<file path="config.mk">
export PLATFORM = asap7
export DESIGN_NAME = dtrigger_pipe
export DESIGN_NICKNAME = d
export VERILOG_FILES = /design/src/rtl/dtrigger_pkg.sv /design/src/rtl/dtrigger_stage.sv /design/src/rtl/dtrigger_pipe.sv
export SDC_FILE = /design/constraint.sdc
export NUM_CORES = 1
export LEC_CHECK = 0
export CAP_MARGIN = 20
export CELL_PAD_IN_SITES_DETAIL_PLACEMENT = 0
export CELL_PAD_IN_SITES_GLOBAL_PLACEMENT = 2
export CORE_AREA = 1 1 8.4 14.1
export CORNER = BC
export CTS_CLUSTER_SIZE = 16
export DETAILED_ROUTE_END_ITERATION = 10
export DIE_AREA = 0 0 9.4 15.1
export DONT_BUFFER_PORTS = 1
export PLACE_DENSITY_LB_ADDON = 0.1
export SLEW_MARGIN = 10
export SYNTH_ARGS = -nofsm -noshare
export SYNTH_HDL_FRONTEND = slang
export SYNTH_HIERARCHICAL = 1
export SYNTH_MINIMUM_KEEP_SIZE = 0
export SYNTH_SLANG_ARGS = --single-unit
export TNS_END_PERCENT = 50
</file>
<file path="constraint.sdc">
# times in ps, capacitances in fF
create_clock -name clk -period 210 [get_ports clk]
set_input_delay 10.5 -clock clk [delete_from_list [all_inputs] [get_ports clk]]
set_output_delay 10.5 -clock clk [all_outputs]
set_load 3 [all_outputs]
</file>
<file path="src/rtl/dtrigger_pkg.sv">
// rtl/dtrigger_pkg.sv - shared defaults and fill-width helper for dtrigger_pipe
package dtrigger_pkg;

  localparam int DTRIG_WIDTH_DEF = 8;
  localparam int DTRIG_DEPTH_DEF = 4;

  // Counter wide enough to hold 0..depth inclusive.
  function automatic int fill_width(input int depth);
    return $clog2(depth + 1);
  endfunction

endpackage

</file>
<file path="src/rtl/dtrigger_stage.sv">
// rtl/dtrigger_stage.sv - one pipeline stage: data register plus valid bit
module dtrigger_stage
  import dtrigger_pkg::*;
#(
  parameter int WIDTH = DTRIG_WIDTH_DEF
) (
  input  logic             clk,
  input  logic             rst,
  input  logic             en_i,
  input  logic             clr_i,
  input  logic [WIDTH-1:0] data_i,
  input  logic             vld_i,
  output logic [WIDTH-1:0] data_o,
  output logic             vld_o
);

  logic [WIDTH-1:0] data_q;
  logic             vld_q;

  // Flush has priority over advance so a cleared cycle never captures input.
  always_ff @(posedge clk or posedge rst) begin
    if (rst) begin
      data_q <= '0;
      vld_q  <= 1'b0;
    end else if (clr_i) begin
      data_q <= '0;
      vld_q  <= 1'b0;
    end else if (en_i) begin
      data_q <= data_i;
      vld_q  <= vld_i;
    end
  end

  assign data_o = data_q;
  assign vld_o  = vld_q;

endmodule

</file>
<file path="src/rtl/dtrigger_pipe.sv">
// rtl/dtrigger_pipe.sv - DEPTH-stage enabled delay pipe with fill count
// Optional outq_rise/outq_fall edge flags under DTRIGGER_PIPE_EDGE_EN.
module dtrigger_pipe
  import dtrigger_pkg::*;
#(
  parameter int WIDTH = DTRIG_WIDTH_DEF,
  parameter int DEPTH = DTRIG_DEPTH_DEF
) (
  input  logic                         clk,
  input  logic                         rst,
  input  logic                         en,
  input  logic                         clr,
  input  logic [WIDTH-1:0]             data,
  input  logic                         data_vld,
  output logic [WIDTH-1:0]             outq,
  output logic                         outq_vld,
`ifdef DTRIGGER_PIPE_EDGE_EN
  output logic [WIDTH-1:0]             outq_rise,
  output logic [WIDTH-1:0]             outq_fall,
`endif
  output logic [fill_width(DEPTH)-1:0] fill
);

  localparam int FW = fill_width(DEPTH);

  // st_*_d is the value each stage would load; st_*_q is what it holds.
  logic [WIDTH-1:0] st_data_d [DEPTH];
  logic [WIDTH-1:0] st_data_q [DEPTH];
  logic [DEPTH-1:0] st_vld_d;
  logic [DEPTH-1:0] st_vld_q;

  assign st_data_d[0] = data;
  assign st_vld_d[0]  = data_vld;

  for (genvar i = 0; i < DEPTH; i++) begin : g_stage
    if (i > 0) begin : g_link
      assign st_data_d[i] = st_data_q[i-1];
      assign st_vld_d[i]  = st_vld_q[i-1];
    end

    dtrigger_stage #(
      .WIDTH (WIDTH)
    ) u_stage (
      .clk    (clk),
      .rst    (rst),
      .en_i   (en),
      .clr_i  (clr),
      .data_i (st_data_d[i]),
      .vld_i  (st_vld_d[i]),
      .data_o (st_data_q[i]),
      .vld_o  (st_vld_q[i])
    );
  end

  assign outq     = st_data_q[DEPTH-1];
  assign outq_vld = st_vld_q[DEPTH-1];

  // Track population incrementally: one sample enters and one leaves per advance.
  logic [FW-1:0] fill_q;
  logic [FW-1:0] fill_d;

  always_comb begin
    fill_d = fill_q;
    if (clr) begin
      fill_d = '0;
    end else if (en) begin
      if (st_vld_d[0] && !st_vld_q[DEPTH-1]) begin
        fill_d = fill_q + FW'(1);
      end else if (!st_vld_d[0] && st_vld_q[DEPTH-1]) begin
        fill_d = fill_q - FW'(1);
      end
    end
  end

  always_ff @(posedge clk or posedge rst) begin
    if (rst) begin
      fill_q <= '0;
    end else begin
      fill_q <= fill_d;
    end
  end

  assign fill = fill_q;

`ifdef DTRIGGER_PIPE_EDGE_EN
  logic [WIDTH-1:0] rise_q;
  logic [WIDTH-1:0] fall_q;

  // Compare the sample about to land in the last stage against the one leaving.
  always_ff @(posedge clk or posedge rst) begin
    if (rst) begin
      rise_q <= '0;
      fall_q <= '0;
    end else if (en && !clr && st_vld_q[DEPTH-1] && st_vld_d[DEPTH-1]) begin
      rise_q <= st_data_d[DEPTH-1] & ~st_data_q[DEPTH-1];
      fall_q <= ~st_data_d[DEPTH-1] & st_data_q[DEPTH-1];
    end else begin
      rise_q <= '0;
      fall_q <= '0;
    end
  end

  assign outq_rise = rise_q;
  assign outq_fall = fall_q;
`endif

endmodule

</file>
Yosys cells after proc, flatten, opt, wreduce, memory -nomap -nowiden

Cells that the tools add are included.

Register bits after elaboration: 39
Input bits: 13
Output and inout bits: 12

Add/subtract/negate cells: 2
Muxes and demuxes: 20
Reductions and logical operators: 7

Operators with widths:

| kind                                             | number |
|---|---|
| two-way mux 8 bit                                | 8 |
| two-way mux 3 bit                                | 4 |
| two-way mux 1 bit                                | 8 |
| adder 3 x 1 -> 3 bit, second input constant      | 1 |
| nonzero test 3 bit                               | 1 |
| subtractor 3 x 1 -> 3 bit, second input constant | 1 |
| logical AND 1 bit                                | 2 |
| logical NOT 1 bit                                | 2 |
| AND reduction 2 bit                              | 1 |
| nonzero test 2 bit                               | 1 |

Longest topological paths before layout

Gate-level depths: netlist of run 1.

Depth after elaboration: 6
Depth in mapped cells: 5
Depth with buffers taken out: 5

By module

The synthesis of run 1 kept the hierarchy.

Modules (own cells, without submodules):

| module         | times used | cells an instance | area each (um^2) | seq. area each (um^2) |
|---|---|---|---|---|
| dtrigger_stage | 4          | 50                | 7.232            | 3.412 |
| dtrigger_pipe  | 1          | 30                | 3.528            | 1.137 |

Worst setup path before layout of run 1

OpenSTA, ideal clock, no wires.

Path type: register to register
Start: reg g_stage[3].u_stage.vld_q
End: reg fill_q[2] (netlist: fill[2])
Data arrival time: 129.9 ps
Data required time: 195.4 ps
Path slack: 65.5 ps
Stages on the path, launching flop included: 6
Clock period less this slack: 144.5 ps
Path through: DFFASRHQNx1 > INVx1 > INVx1 > AND4x2 > OA211x2 > AO21x2

Word-level cells in the longest chain between the ends: 5
Elaborated cells between the ends (all ways): 8
Those cells by class: mux: 3; reduce/logical: 5

RTL lines:

| element                | RTL line             | RTL |
|---|---|---|
| from (decl)            | dtrigger_stage.sv:18 | `logic vld_q;` |
| from (signal assigned) | dtrigger_stage.sv:30 | `vld_q <= vld_i;` |
| logical NOT 1 bit      | dtrigger_pipe.sv:67  | `if (st_vld_d[0] && !st_vld_q[DEPTH-1]) begin` |
| logical AND 1 bit      | dtrigger_pipe.sv:67  |  |
| two-way mux 3 bit      | dtrigger_pipe.sv:67  |  |
| two-way mux 3 bit      | dtrigger_pipe.sv:66  | `end else if (en) begin` |
| two-way mux 3 bit      | dtrigger_pipe.sv:64  | `if (clr) begin` |
| to (signal assigned)   | dtrigger_pipe.sv:79  | `fill_q <= fill_d;` |
| to (decl)              | dtrigger_pipe.sv:59  | `logic [FW-1:0] fill_q;` |

Parallel ways exist; a longest one is shown, timed or not. The select of a mux whose other input is x is not followed.
A chain may end at the register's enable or synchronous reset.

Worst setup path in the final report of run 1

Ends and elaborated chain as after synthesis.

==> metrics.md, run 1 <==
| Metric | Value |
|---|---|
| Reg2reg end | fill[2]$_DFFE_PP0P_ |
| Pwr Density | roughly 13000 nW/um^2 |
| M2 Wirelength | 168 um |
| Max-slew violations | 0 |
| Sequential fraction of the synthesis area | 45.6% |
| Final WL | 450 um |
| Layout Nets | 305 |
| First-pass GRT wire length | 802 um |
| Total global routing overflow | 0 |
| CTS root buffer | BUFx4 |
| CTS Buf Count | 5 |
| Pre-CTS setup slack | 57.5 ps |
| Setup crit end | fill[2]$_DFFE_PP0P_ |
| Max Fclk | 6.38 GHz |
| Vias per cell | 4.63 |
| Share of cells above drive strength 1 | 30.7% |
| Final setup vio count | 0 |
| Avg Cell Area, Syn | 0.141 um^2 |
| Cell Area, Synth | about 32 um^2 |
| N_diodes | 0 |
| 1st-pass router iterations | 2 |
| Measured slew at the worst slew-check pin | 205 ps |
| Arrival @ worst endpoint | 186 ps |
| Clock slew seen by the registers of the worst setup and hold paths | roughly 18 ps |
| Core Area | 95.2 um^2 |
| Cts hold-fix bufs | 34 |
| # fillers | 508 |
| Port bufs | 0 |
| Hpwl dp | 279 um |
| Synth warn | 36 |
| Register bit count reported by yosys | 39 |
| Post-CTS setup buffers | 0 |
| Status | completed |
| Yosys cell types | 22 |
| Post-DRT Antenna Nets | 0 |
| Skew-Pair Late Insertion Delay | 42 ps |
| Post-DR wirelength/cell | around 1.2 um |
| Worst R2R Path Depth | 5 |
| Clock skew | just under 2 ps |
| Die Span Y | 15.1 um |
| Starting Density | between 30 and 40% |
| Largest net degree at the start of global routing | 79 |
| Rel. slew slack | 36.0% |
| Mapped Cells | 230 |
| Iteration-0 DRC Markers | 62 |
| Gr usage total | about 4.5% |
| CTS Buffer Depth | 2 |
| CTS tree | done |
| Hold Path Class | in -> reg |
| RSZ-0062 raised after global routing | no |
| DR WL M4 | 30 um |
| Residual DRC count | 0 |
| Peak VDD IR | 0.00490 V |
| R2r setup slk | roughly 53 ps |
| Die width | 9.40 um |
| WL M3 | 233 um |
| Vias in the first global route | 1854 |
| Setup TNS | 0 ps |
| Die area | roughly 140 um^2 |
| WP data required | 239 ps |
| CTS H-tree lvls | 2 |
| Setup CP Type | reg -> reg |
| MaxCap Viol Count | 0 |
| Top Ports | 25 |
| Final period util | 74.6% |
| Area delta synth->final | 18.7% |
| Crit-path max FO | 5 |
| FP Rows | 48 |
| Routability-driven placement congestion ratio | 0.487 |
| R2R Path Start | g_stage[3].u_stage/vld_o$_DFFE_PP0P_ |
| Clk sink count | 39 |
| P_leak | 20.5 nW |
| Fin. Hold Viols | 0 |
| DR vias | approximately 1.8k |
| Tot Pwr | 0.000503 W |
| Crit. End Element | flop |
| CP startpoint | g_stage[3].u_stage/vld_o$_DFFE_PP0P_ |
| Final WS setup | 53.3 ps |
| Worst setup SP type | flop |
| Tmin final | 157 ps |
## per-stage QoR
step                utilization, %  instance area (um^2)  instances  hold slack [ps]
global placement              36.5                  34.7        347             6.05
global route                  40.5                  38.5        389            0.375
finish                        40.5                  38.5        389             2.29
detailed placement            36.5                  34.7        347             5.90
CTS                           40.5                  38.5        389            0.700
floorplan                        -                  33.9        264             1.22
## cell usage after synthesis
master,instances,area share (%)
OA21x2,1,0.31
AND3x1,3,0.81
AND2x2,2,0.54
AO21x2,2,0.63
AOI21x1,37,13
INVx1,45,6.1
OA211x2,2,0.72
BUFx2,4,0.90
AND4x2,2,0.72
OR2x2,4,1.1
INVx2,1,0.18
BUFx3,1,0.27
TIEHIx1,5,0.67
XOR2x2,1,0.49
OR2x4,32,12
BUFx12f,4,3.2
NAND2x1,36,9.7
BUFx6f,4,1.8
NOR2x1,2,0.54
DFFASRHQNx1,39,46
OAI21x1,2,0.72
INVx4,1,0.27
## metal layers
layer,part of all wire [%],up-vias,global-route usage (%)
M2,37,983,8.18
M7,0,-,0
M4,6.7,16,2.12
M3,52,40,9.68
M6,0,0,0
M5,4.0,0,1.85
M1,-,762,-
## flip-flops by register name (all words and copies together), names as in the netlist
| register | count |
|---|---|
| fill | 3 |
| g_stage.u_stage/vld_o | 4 |
| g_stage.u_stage/data_o | 32 |
## critical path, cell delays in order (launching register included)
cell,delay [ps]
DFFASRHQNx1,43
INVx1,24
INVx1,15
AND4x2,29
OA211x2,20
AO21x2,12
## cell type report
type	instances	area [um^2]	area share [%]
multi-input combinational	126	13.3	34.6
inverter	47	2.11	5.49
sequential	39	14.8	38.4
tie	39	1.71	4.43
clock buffer	8	1.21	3.14
timing repair buffer	34	2.58	6.70
tap	96	2.80	7.27
## worst min path at each step
stage                                          endpoint  cells after the start  startpoint  slack, ps
6_report       g_stage[0].u_stage/data_o[5]$_DFFE_PP0P_                      5     data[5]          2
5_1_grt                             fill[2]$_DFFE_PP0P_                      3    data_vld        0.4
2_1_floorplan                       fill[0]$_DFFE_PP0P_                      1         rst          1
4_1_cts        g_stage[0].u_stage/data_o[5]$_DFFE_PP0P_                      5     data[5]        0.7
3_3_place_gp                        fill[2]$_DFFE_PP0P_                      1         rst          6
3_5_place_dp                        fill[2]$_DFFE_PP0P_                      1         rst          6
## kinds of logic (layout without fill, tap and decap cells)
family / Yosys count / count (layout) / share of synthesized area, %
buffers and inverters: 60 / 89 / 12.7
xor gates and xnor gates: 1 / 1 / 0.494
DFF: 39 / 39 / 45.6
and+or+nand+nor: 81 / 81 / 24.9
other: 5 / 39 / 0.674
AOI/OAI and AO/OA: 44 / 44 / 15.7
## where the power goes
| part | switching, W | internal (W) | total [W] | leakage [nW] |
|---|---|---|---|---|
| Sequential | 0.00000507 | 0.000172 | 0.000177 | 3.97 |
| Clock | 0.0000943 | 0.000153 | 0.000247 | 1.07 |
| Combinational | 0.0000483 | 0.0000298 | 0.0000781 | 15.4 |
| Total | 0.000148 | 0.000355 | 0.000503 | 20.5 |
## cells in the final DEF, fill, tap and decap left out, types with 3 or more instances in the layout
cell type	instances
DFFASRHQNx1	39
AOI21x1	37
NAND2x1	36
TIEHIx1	39
OR2x4	32
OR2x2	4
INVx1	45
BUFx4	5
AND3x1	3
BUFx12	3
BUFx2	33
(Power assumes the default switching activity.)
==> run 2, diff against run 1 <==
==> constraint.sdc (replaced) <==
# times in ps, capacitances in fF
create_clock -name clk -period 130 [get_ports clk]
set_input_delay 6.5 -clock clk [delete_from_list [all_inputs] [get_ports clk]]
set_output_delay 6.5 -clock clk [all_outputs]
set_load 3 [all_outputs]
==> metrics.md, run 2 (synthesis results as in run 1) <==
| Metric | Value |
|---|---|
| P_leak | 26.9 nW (was 20.5 nW) |
| Layout Nets | 398 (was 305) |
| 1st-pass router iterations | 3 (was 2) |
| WL M3 | 314 um (was 233 um) |
| Hold depth | 2 (was 5) |
| RSZ-0062 raised after global routing | yes (was no) |
| Vias in the first global route | 2191 (was 1854) |
| Max reg flops | 32 (unchanged) |
| CTS Buf Count | 5 (unchanged) |
| Top Ports | 25 (unchanged) |
| Largest net degree at the start of global routing | 79 (unchanged) |
| Post-CTS setup buffers | 0 (unchanged) |
| Iteration-0 DRC Markers | 19 (was 62) |
| Clock power frac | 43.3% (was 49.2%) |
| Post-DR wirelength/cell | 1.17 um (was 1.16 um) |
| DR WL M4 | 27 um (was 30 um) |
| DR vias | 2202 (was 1801) |
| Die area | 142 um^2 (unchanged) |
| Max-slew violations | 0 (unchanged) |
| P_int | 0.000515 W (was 0.000355 W) |
| Crit path cell chain | INVx4 > AND4x2 > OA211x2 > AO21x2 (was INVx1 > INVx1 > AND4x2 > OA211x2 > AO21x2) |
| Delay-heaviest family, CP | flip-flops (unchanged) |
| Power share of the combinational group | 18.2% (was 15.5%) |
| Area delta synth->final | 39.4% (was 18.7%) |
| Final WL | 563 um (was 450 um) |
| CP peak stage delay | 57 ps (was 43 ps) |
| Final period util | 106% (was 74.6%) |
| Arrival @ worst endpoint | 169 ps (was 186 ps) |
| Die Span Y | 15.1 um (unchanged) |
| Layout Utilization | 47.5% (was 40.5%) |
| Starting Density | 34.1% (unchanged) |
| Sequential Power Share | 38.5% (was 35.3%) |
| Peak VDD IR | 0.00485 V (was 0.00490 V) |
| Crit. End Element | flop (unchanged) |
| Sw Ratio | 30.7% (was 29.4%) |
| Vias per cell | 4.57 (was 4.63) |
| N_diodes | 0 (unchanged) |
| Final WS setup | -8.33 ps (was 53.3 ps) |
| Status | finished with violations (was completed) |
| MaxCap Viol Count | 0 (unchanged) |
| Hold EP | fill[2]$_DFFE_PP0P_ (was g_stage[0].u_stage/data_o[5]$_DFFE_PP0P_) |
| Rel. slew slack | 62.8% (was 36.0%) |
| CTS Buffer Depth | 2 (unchanged) |
| CTS root buffer | BUFx4 (unchanged) |
| Hold Path Class | in -> reg (unchanged) |
| Residual DRC count | 0 (unchanged) |
| Most common library cell in the layout ignoring fill and taps | BUFx2 (was INVx1) |
| Tmin final | 138 ps (was 157 ps) |
| Reg2reg end | fill[2]$_DFFE_PP0P_ (unchanged) |
| Clock slew seen by the registers of the worst setup and hold paths | 17 ps (was 18 ps) |
| First-pass GRT wire length | 958 um (was 802 um) |
| R2r setup slk | -8 ps (was 53 ps) |
| Crit-path max FO | 4 (was 5) |
| Max Fclk | 7.23 GHz (was 6.38 GHz) |
| Hold Path Origin | en (was data[5]) |
| Measured slew at the worst slew-check pin | 119 ps (was 205 ps) |
| CTS tree | done (unchanged) |
| Total global routing overflow | 0 (unchanged) |
| Hpwl dp | 299 um (was 279 um) |
| Tot Pwr | 0.000743 W (was 0.000503 W) |
| Failing checks | negative hold slack, negative setup slack |
| Clock skew | 2.33 ps (was 1.97 ps) |
| Worst setup SP type | flop (unchanged) |
| FP Rows | 48 (unchanged) |
| Core Area | 95.2 um^2 (unchanged) |
| Post-DRT Antenna Nets | 0 (unchanged) |
| Share of cells above drive strength 1 | 47.9% (was 30.7%) |
| Final setup vio count | 4 (was 0) |
| Gr usage total | 5.39% (was 4.49%) |
| Clk sink count | 39 (unchanged) |
| R2R Path Start | fill[0]$_DFFE_PP0P_ (was g_stage[3].u_stage/vld_o$_DFFE_PP0P_) |
| CP max stage cell | DFFASRHQNx1 (unchanged) |
| WP data required | 161 ps (was 239 ps) |
| Pwr Density | 16400 nW/um^2 (was 13000 nW/um^2) |
| Routability-driven placement congestion ratio | 0.490 (was 0.487) |
| Switching power of the nets | 0.000228 W (was 0.000148 W) |
| Port bufs | 0 (unchanged) |
| M2 Wirelength | 202 um (was 168 um) |
| Commonest non-fill, non-tap cells in the layout | BUFx2 (117), INVx1 (43), DFFASRHQNx1 (39), TIEHIx1 (39), AOI21x1 (37) (was INVx1 (45), DFFASRHQNx1 (39), TIEHIx1 (39), AOI21x1 (37), NAND2x1 (36)) |
| Bufs and invs on worst path | 1 (was 2) |
| CTS H-tree lvls | 2 (unchanged) |
| Skew-Pair Late Insertion Delay | 42 ps (about the same) |
| Fin. Hold Viols | 4 (was 0) |
| Setup CP Type | reg -> reg (unchanged) |
| Die width | 9.40 um (unchanged) |
| Hold WS | -21.8 ps (was 2.29 ps) |
| Worst R2R Path Depth | 4 (was 5) |
run 2: layout make-up:
cell class                 count  area (um^2)
clock buffer                   8        0.933
fill                         565         50.0
tap                           96         2.80
tie                           39         1.71
inverter                      47         2.14
sequential                    39         14.8
multi-input combinational    126         13.4
timing repair buffer         127         9.48
run 2: metal layers:
metal / vias up / part of all wire, % / GRT usage (%)
M7: - / 0 / 0
M6: 0 / 0 / 0
M5: 0 / 3.6 / 2.28
M4: 17 / 4.8 / 2.09
M3: 50 / 56 / 12.0
M2: 1187 / 36 / 9.71
M1: 948 / - / -
run 2: how the worst max path moves through the flow:
| stage | slack [ps] | cells after the start | end | startpoint |
|---|---|---|---|---|
| 2_1_floorplan | -11 | 4 | fill[2]$_DFFE_PP0P_ | fill[0]$_DFFE_PP0P_ |
| 3_3_place_gp | -5 | 5 | fill[2]$_DFFE_PP0P_ | g_stage[3].u_stage/vld_o$_DFFE_PP0P_ |
| 6_report | -8 | 4 | fill[2]$_DFFE_PP0P_ | fill[0]$_DFFE_PP0P_ |
| 3_5_place_dp | -7 | 5 | fill[2]$_DFFE_PP0P_ | g_stage[3].u_stage/vld_o$_DFFE_PP0P_ |
| 4_1_cts | -7 | 4 | fill[2]$_DFFE_PP0P_ | fill[0]$_DFFE_PP0P_ |
| 5_1_grt | -11 | 5 | fill[2]$_DFFE_PP0P_ | g_stage[3].u_stage/vld_o$_DFFE_PP0P_ |
run 2: repair_timing:
item / in CTS / in global routing
pin swaps: 1 / 1
gates resized for setup: 3 / 3
endpoints found under the setup margin: 4 / 16
hold buffers: 101 / 17
endpoints found under the hold margin: 78 / 25
cloned: 0 / 0
run 2: power groups by stage:
stage          combinational, W  sequential (W)  clock (W)
2_1_floorplan          0.000112        0.000294          0
3_3_place_gp          0.0000740        0.000294          0
3_5_place_dp          0.0000741        0.000294          0
4_1_cts                0.000109        0.000286   0.000328
5_1_grt                0.000143        0.000287   0.000342
6_report               0.000135        0.000286   0.000322
run 2: metrics by stage:
step           worst slack (ps)  TNS (ps)  cell area (um^2)  std cells  hold slack (ps)
2_1_floorplan             -10.9     -18.9              34.0        264            -2.78
3_3_place_gp              -5.17     -6.09              35.5        356             5.04
3_5_place_dp              -6.53     -10.1              35.5        356             5.05
4_1_cts                   -7.07     -17.1              43.9        465            -25.1
5_1_grt                   -11.4     -84.6              45.2        482            -26.4
6_report                  -8.33     -19.2              45.2        482            -21.8
==> run 3, diff against run 2 <==
--- a/config.mk
+++ b/config.mk
@@ -8,11 +8,11 @@
 export CAP_MARGIN = 20
 export CELL_PAD_IN_SITES_DETAIL_PLACEMENT = 0
 export CELL_PAD_IN_SITES_GLOBAL_PLACEMENT = 2
-export CORE_AREA = 1 1 8.4 14.1
+export CORE_AREA = 1 1 9.1 15.3
 export CORNER = BC
 export CTS_CLUSTER_SIZE = 16
 export DETAILED_ROUTE_END_ITERATION = 10
-export DIE_AREA = 0 0 9.4 15.1
+export DIE_AREA = 0 0 10.1 16.3
 export DONT_BUFFER_PORTS = 1
 export PLACE_DENSITY_LB_ADDON = 0.1
 export SLEW_MARGIN = 10
==> metrics.md, run 3 (synthesis results as in run 1) <==
| Metric | Value |
|---|---|
| Status | finished with violations (unchanged) |
| Failing checks | negative hold slack, negative setup slack (unchanged) |
| Vias in the first global route | 2178 (was 2191) |
| Hold Path Class | in -> reg (unchanged) |
| Fin. Hold Viols | 3 (was 4) |
| Tot Pwr | 0.000688 W (was 0.000743 W) |
| Total global routing overflow | 0 (unchanged) |
| Layout Nets | 397 (was 398) |
| Area delta synth->final | 39.7% (was 39.4%) |
| Max reg flops | 32 (unchanged) |
| Reg2reg end | fill[2]$_DFFE_PP0P_ (unchanged) |
| Design area | 45.3 um^2 (was 45.2 um^2) |
| Final period util | 107% (was 106%) |
| Worst setup SP type | flop (unchanged) |
| WP data required | 159 ps (was 161 ps) |
| CTS tree | done (unchanged) |
| Crit-path max FO | 4 (unchanged) |
| First-pass GRT wire length | 919 um (was 958 um) |
| RSZ-0062 raised after global routing | yes (unchanged) |
| P_leak | 26.9 nW (about the same) |
| CTS Buffer Depth | 2 (unchanged) |
| Routability-driven placement congestion ratio | 0.499 (was 0.490) |
| Iteration-0 DRC Markers | 26 (was 19) |
| Peak VDD IR | 0.00552 V (was 0.00485 V) |
| Placed Area | 35.7 um^2 (was 35.5 um^2) |
| Vias per cell | 4.47 (was 4.57) |
| Top Ports | 25 (unchanged) |
| DR vias | 2186 (was 2202) |
| Die Span Y | 16.3 um (was 15.1 um) |
| Final WS setup | -8.76 ps (was -8.33 ps) |
| Core Area | 113 um^2 (was 95.2 um^2) |
| Worst R2R Path Depth | 4 (unchanged) |
| Setup CP Type | reg -> reg (unchanged) |
| Clock skew | 1.95 ps (was 2.33 ps) |
| Clk sink count | 39 (unchanged) |
| CTS H-tree lvls | 2 (unchanged) |
| Starting Density | 28.7% (was 34.1%) |
| Post-DRT Antenna Nets | 0 (unchanged) |
| Most common library cell in the layout ignoring fill and taps | BUFx2 (unchanged) |
| Hold EP | fill[1]$_DFFE_PP0P_ (was fill[2]$_DFFE_PP0P_) |
| Hold Path Origin | en (unchanged) |
| Skew-Pair Late Insertion Delay | 42 ps (about the same) |
| Arrival @ worst endpoint | 168 ps (was 169 ps) |
| Post-DR wirelength/cell | 1.13 um (was 1.17 um) |
| N_diodes | 0 (unchanged) |
| Final WL | 554 um (was 563 um) |
| Pwr Density | 15200 nW/um^2 (was 16400 nW/um^2) |
| Tmin final | 139 ps (was 138 ps) |
| Setup TNS | -21.4 ps (was -19.2 ps) |
| 1st-pass router iterations | 2 (was 3) |
| MaxCap Viol Count | 0 (unchanged) |
| R2r setup slk | -9 ps (was -8 ps) |
| Max-slew violations | 0 (unchanged) |
| CTS root buffer | BUFx4 (unchanged) |
| Crit. End Element | flop (unchanged) |
| Largest net degree at the start of global routing | 79 (unchanged) |
| Gr usage total | 4.38% (was 5.39%) |
| Clock slew seen by the registers of the worst setup and hold paths | 17 ps (about the same) |
| Port bufs | 0 (unchanged) |
| Die area | 165 um^2 (was 142 um^2) |
| Die width | 10.1 um (was 9.40 um) |
| Measured slew at the worst slew-check pin | 126 ps (was 119 ps) |
| CTS Buf Count | 5 (unchanged) |
| R2R Path Start | fill[0]$_DFFE_PP0P_ (unchanged) |
| Share of cells above drive strength 1 | 47.8% (was 47.9%) |
| Hpwl dp | 309 um (was 299 um) |
| Residual DRC count | 0 (unchanged) |
| Rel. slew slack | 60.5% (was 62.8%) |
| FP Rows | 52 (was 48) |
| Hold depth | 2 (unchanged) |
| Hold WS | -14.2 ps (was -21.8 ps) |
| Commonest non-fill, non-tap cells in the layout | BUFx2 (114), INVx1 (43), DFFASRHQNx1 (39), TIEHIx1 (39), AOI21x1 (37) (was BUFx2 (117), INVx1 (43), DFFASRHQNx1 (39), TIEHIx1 (39), AOI21x1 (37)) |
| Max Fclk | 7.21 GHz (was 7.23 GHz) |
| Final setup vio count | 4 (unchanged) |
-- run 3: changes by cell type in the layout (fill, tap and decap cells not counted) --
cell / change
OR2x4: -2
OR2x6: +2
BUFx8: -2
INVx3: +2
BUFx2: -3
BUFx3: +2
-- run 3: repair_timing --
action                                 in CTS  in global routing
hold buffers                              101                 16
pin swaps                                   2                  1
gates resized for setup                     2                  7
endpoints found under the hold margin      78                 26
setup buffers                               0                  1
setup endpoints to repair                   5                 11
-- run 3: area by class of cell --
cell class | instances | area [um^2]
Inverter | 47 | 2.14
Clock buffer | 6 | 0.583
Fill cell | 643 | 67.6
Multi-Input combinational cell | 126 | 13.5
Sequential cell | 39 | 14.8
Tie cell | 39 | 1.71
Timing Repair Buffer | 126 | 9.43
Clock inverter | 2 | 0.146
Tap cell | 104 | 3.03
-- run 3: metal layers --
metal	track usage, %	wire length [um]
M3	9.64	301
M6	0	0
M4	1.81	34
M5	1.76	20
M2	8.05	198
M7	0	0
-- run 3: worst max-delay path: stages, from the launching register on --
cell	delay [ps]
DFFASRHQNx1	57
INVx4	10
AND4x2	27
OA211x2	19
AO21x2	12
-- run 3: per-stage QoR --
step	setup slack (ps)	cells	util, %
6_report	-8.76	489	40.1
5_1_grt	-10.7	489	40.1
4_1_cts	-7.53	472	38.8
3_5_place_dp	-7.39	363	31.6
3_3_place_gp	-5.43	363	31.6
2_1_floorplan	-10.9	264	-
-- run 3: how the worst max path moves through the flow --
| stage | from | to | slack [ps] | depth (start not counted) |
|---|---|---|---|---|
| global placement | g_stage[3].u_stage/vld_o$_DFFE_PP0P_ | fill[2]$_DFFE_PP0P_ | -5 | 5 |
| finish | fill[0]$_DFFE_PP0P_ | fill[2]$_DFFE_PP0P_ | -9 | 4 |
| detailed placement | g_stage[3].u_stage/vld_o$_DFFE_PP0P_ | fill[2]$_DFFE_PP0P_ | -7 | 5 |
| global route | fill[0]$_DFFE_PP0P_ | fill[2]$_DFFE_PP0P_ | -11 | 4 |
| CTS | fill[0]$_DFFE_PP0P_ | fill[2]$_DFFE_PP0P_ | -8 | 4 |
| floorplan | fill[0]$_DFFE_PP0P_ | fill[2]$_DFFE_PP0P_ | -11 | 4 |
-- run 3: power breakdown --
group	switching, W	leakage [nW]	internal (W)	total, W
Sequential	0.00000805	3.97	0.000278	0.000286
Combinational	0.0000689	22.4	0.0000668	0.000136
Clock	0.000156	0.522	0.000110	0.000267
Total	0.000233	26.9	0.000455	0.000688
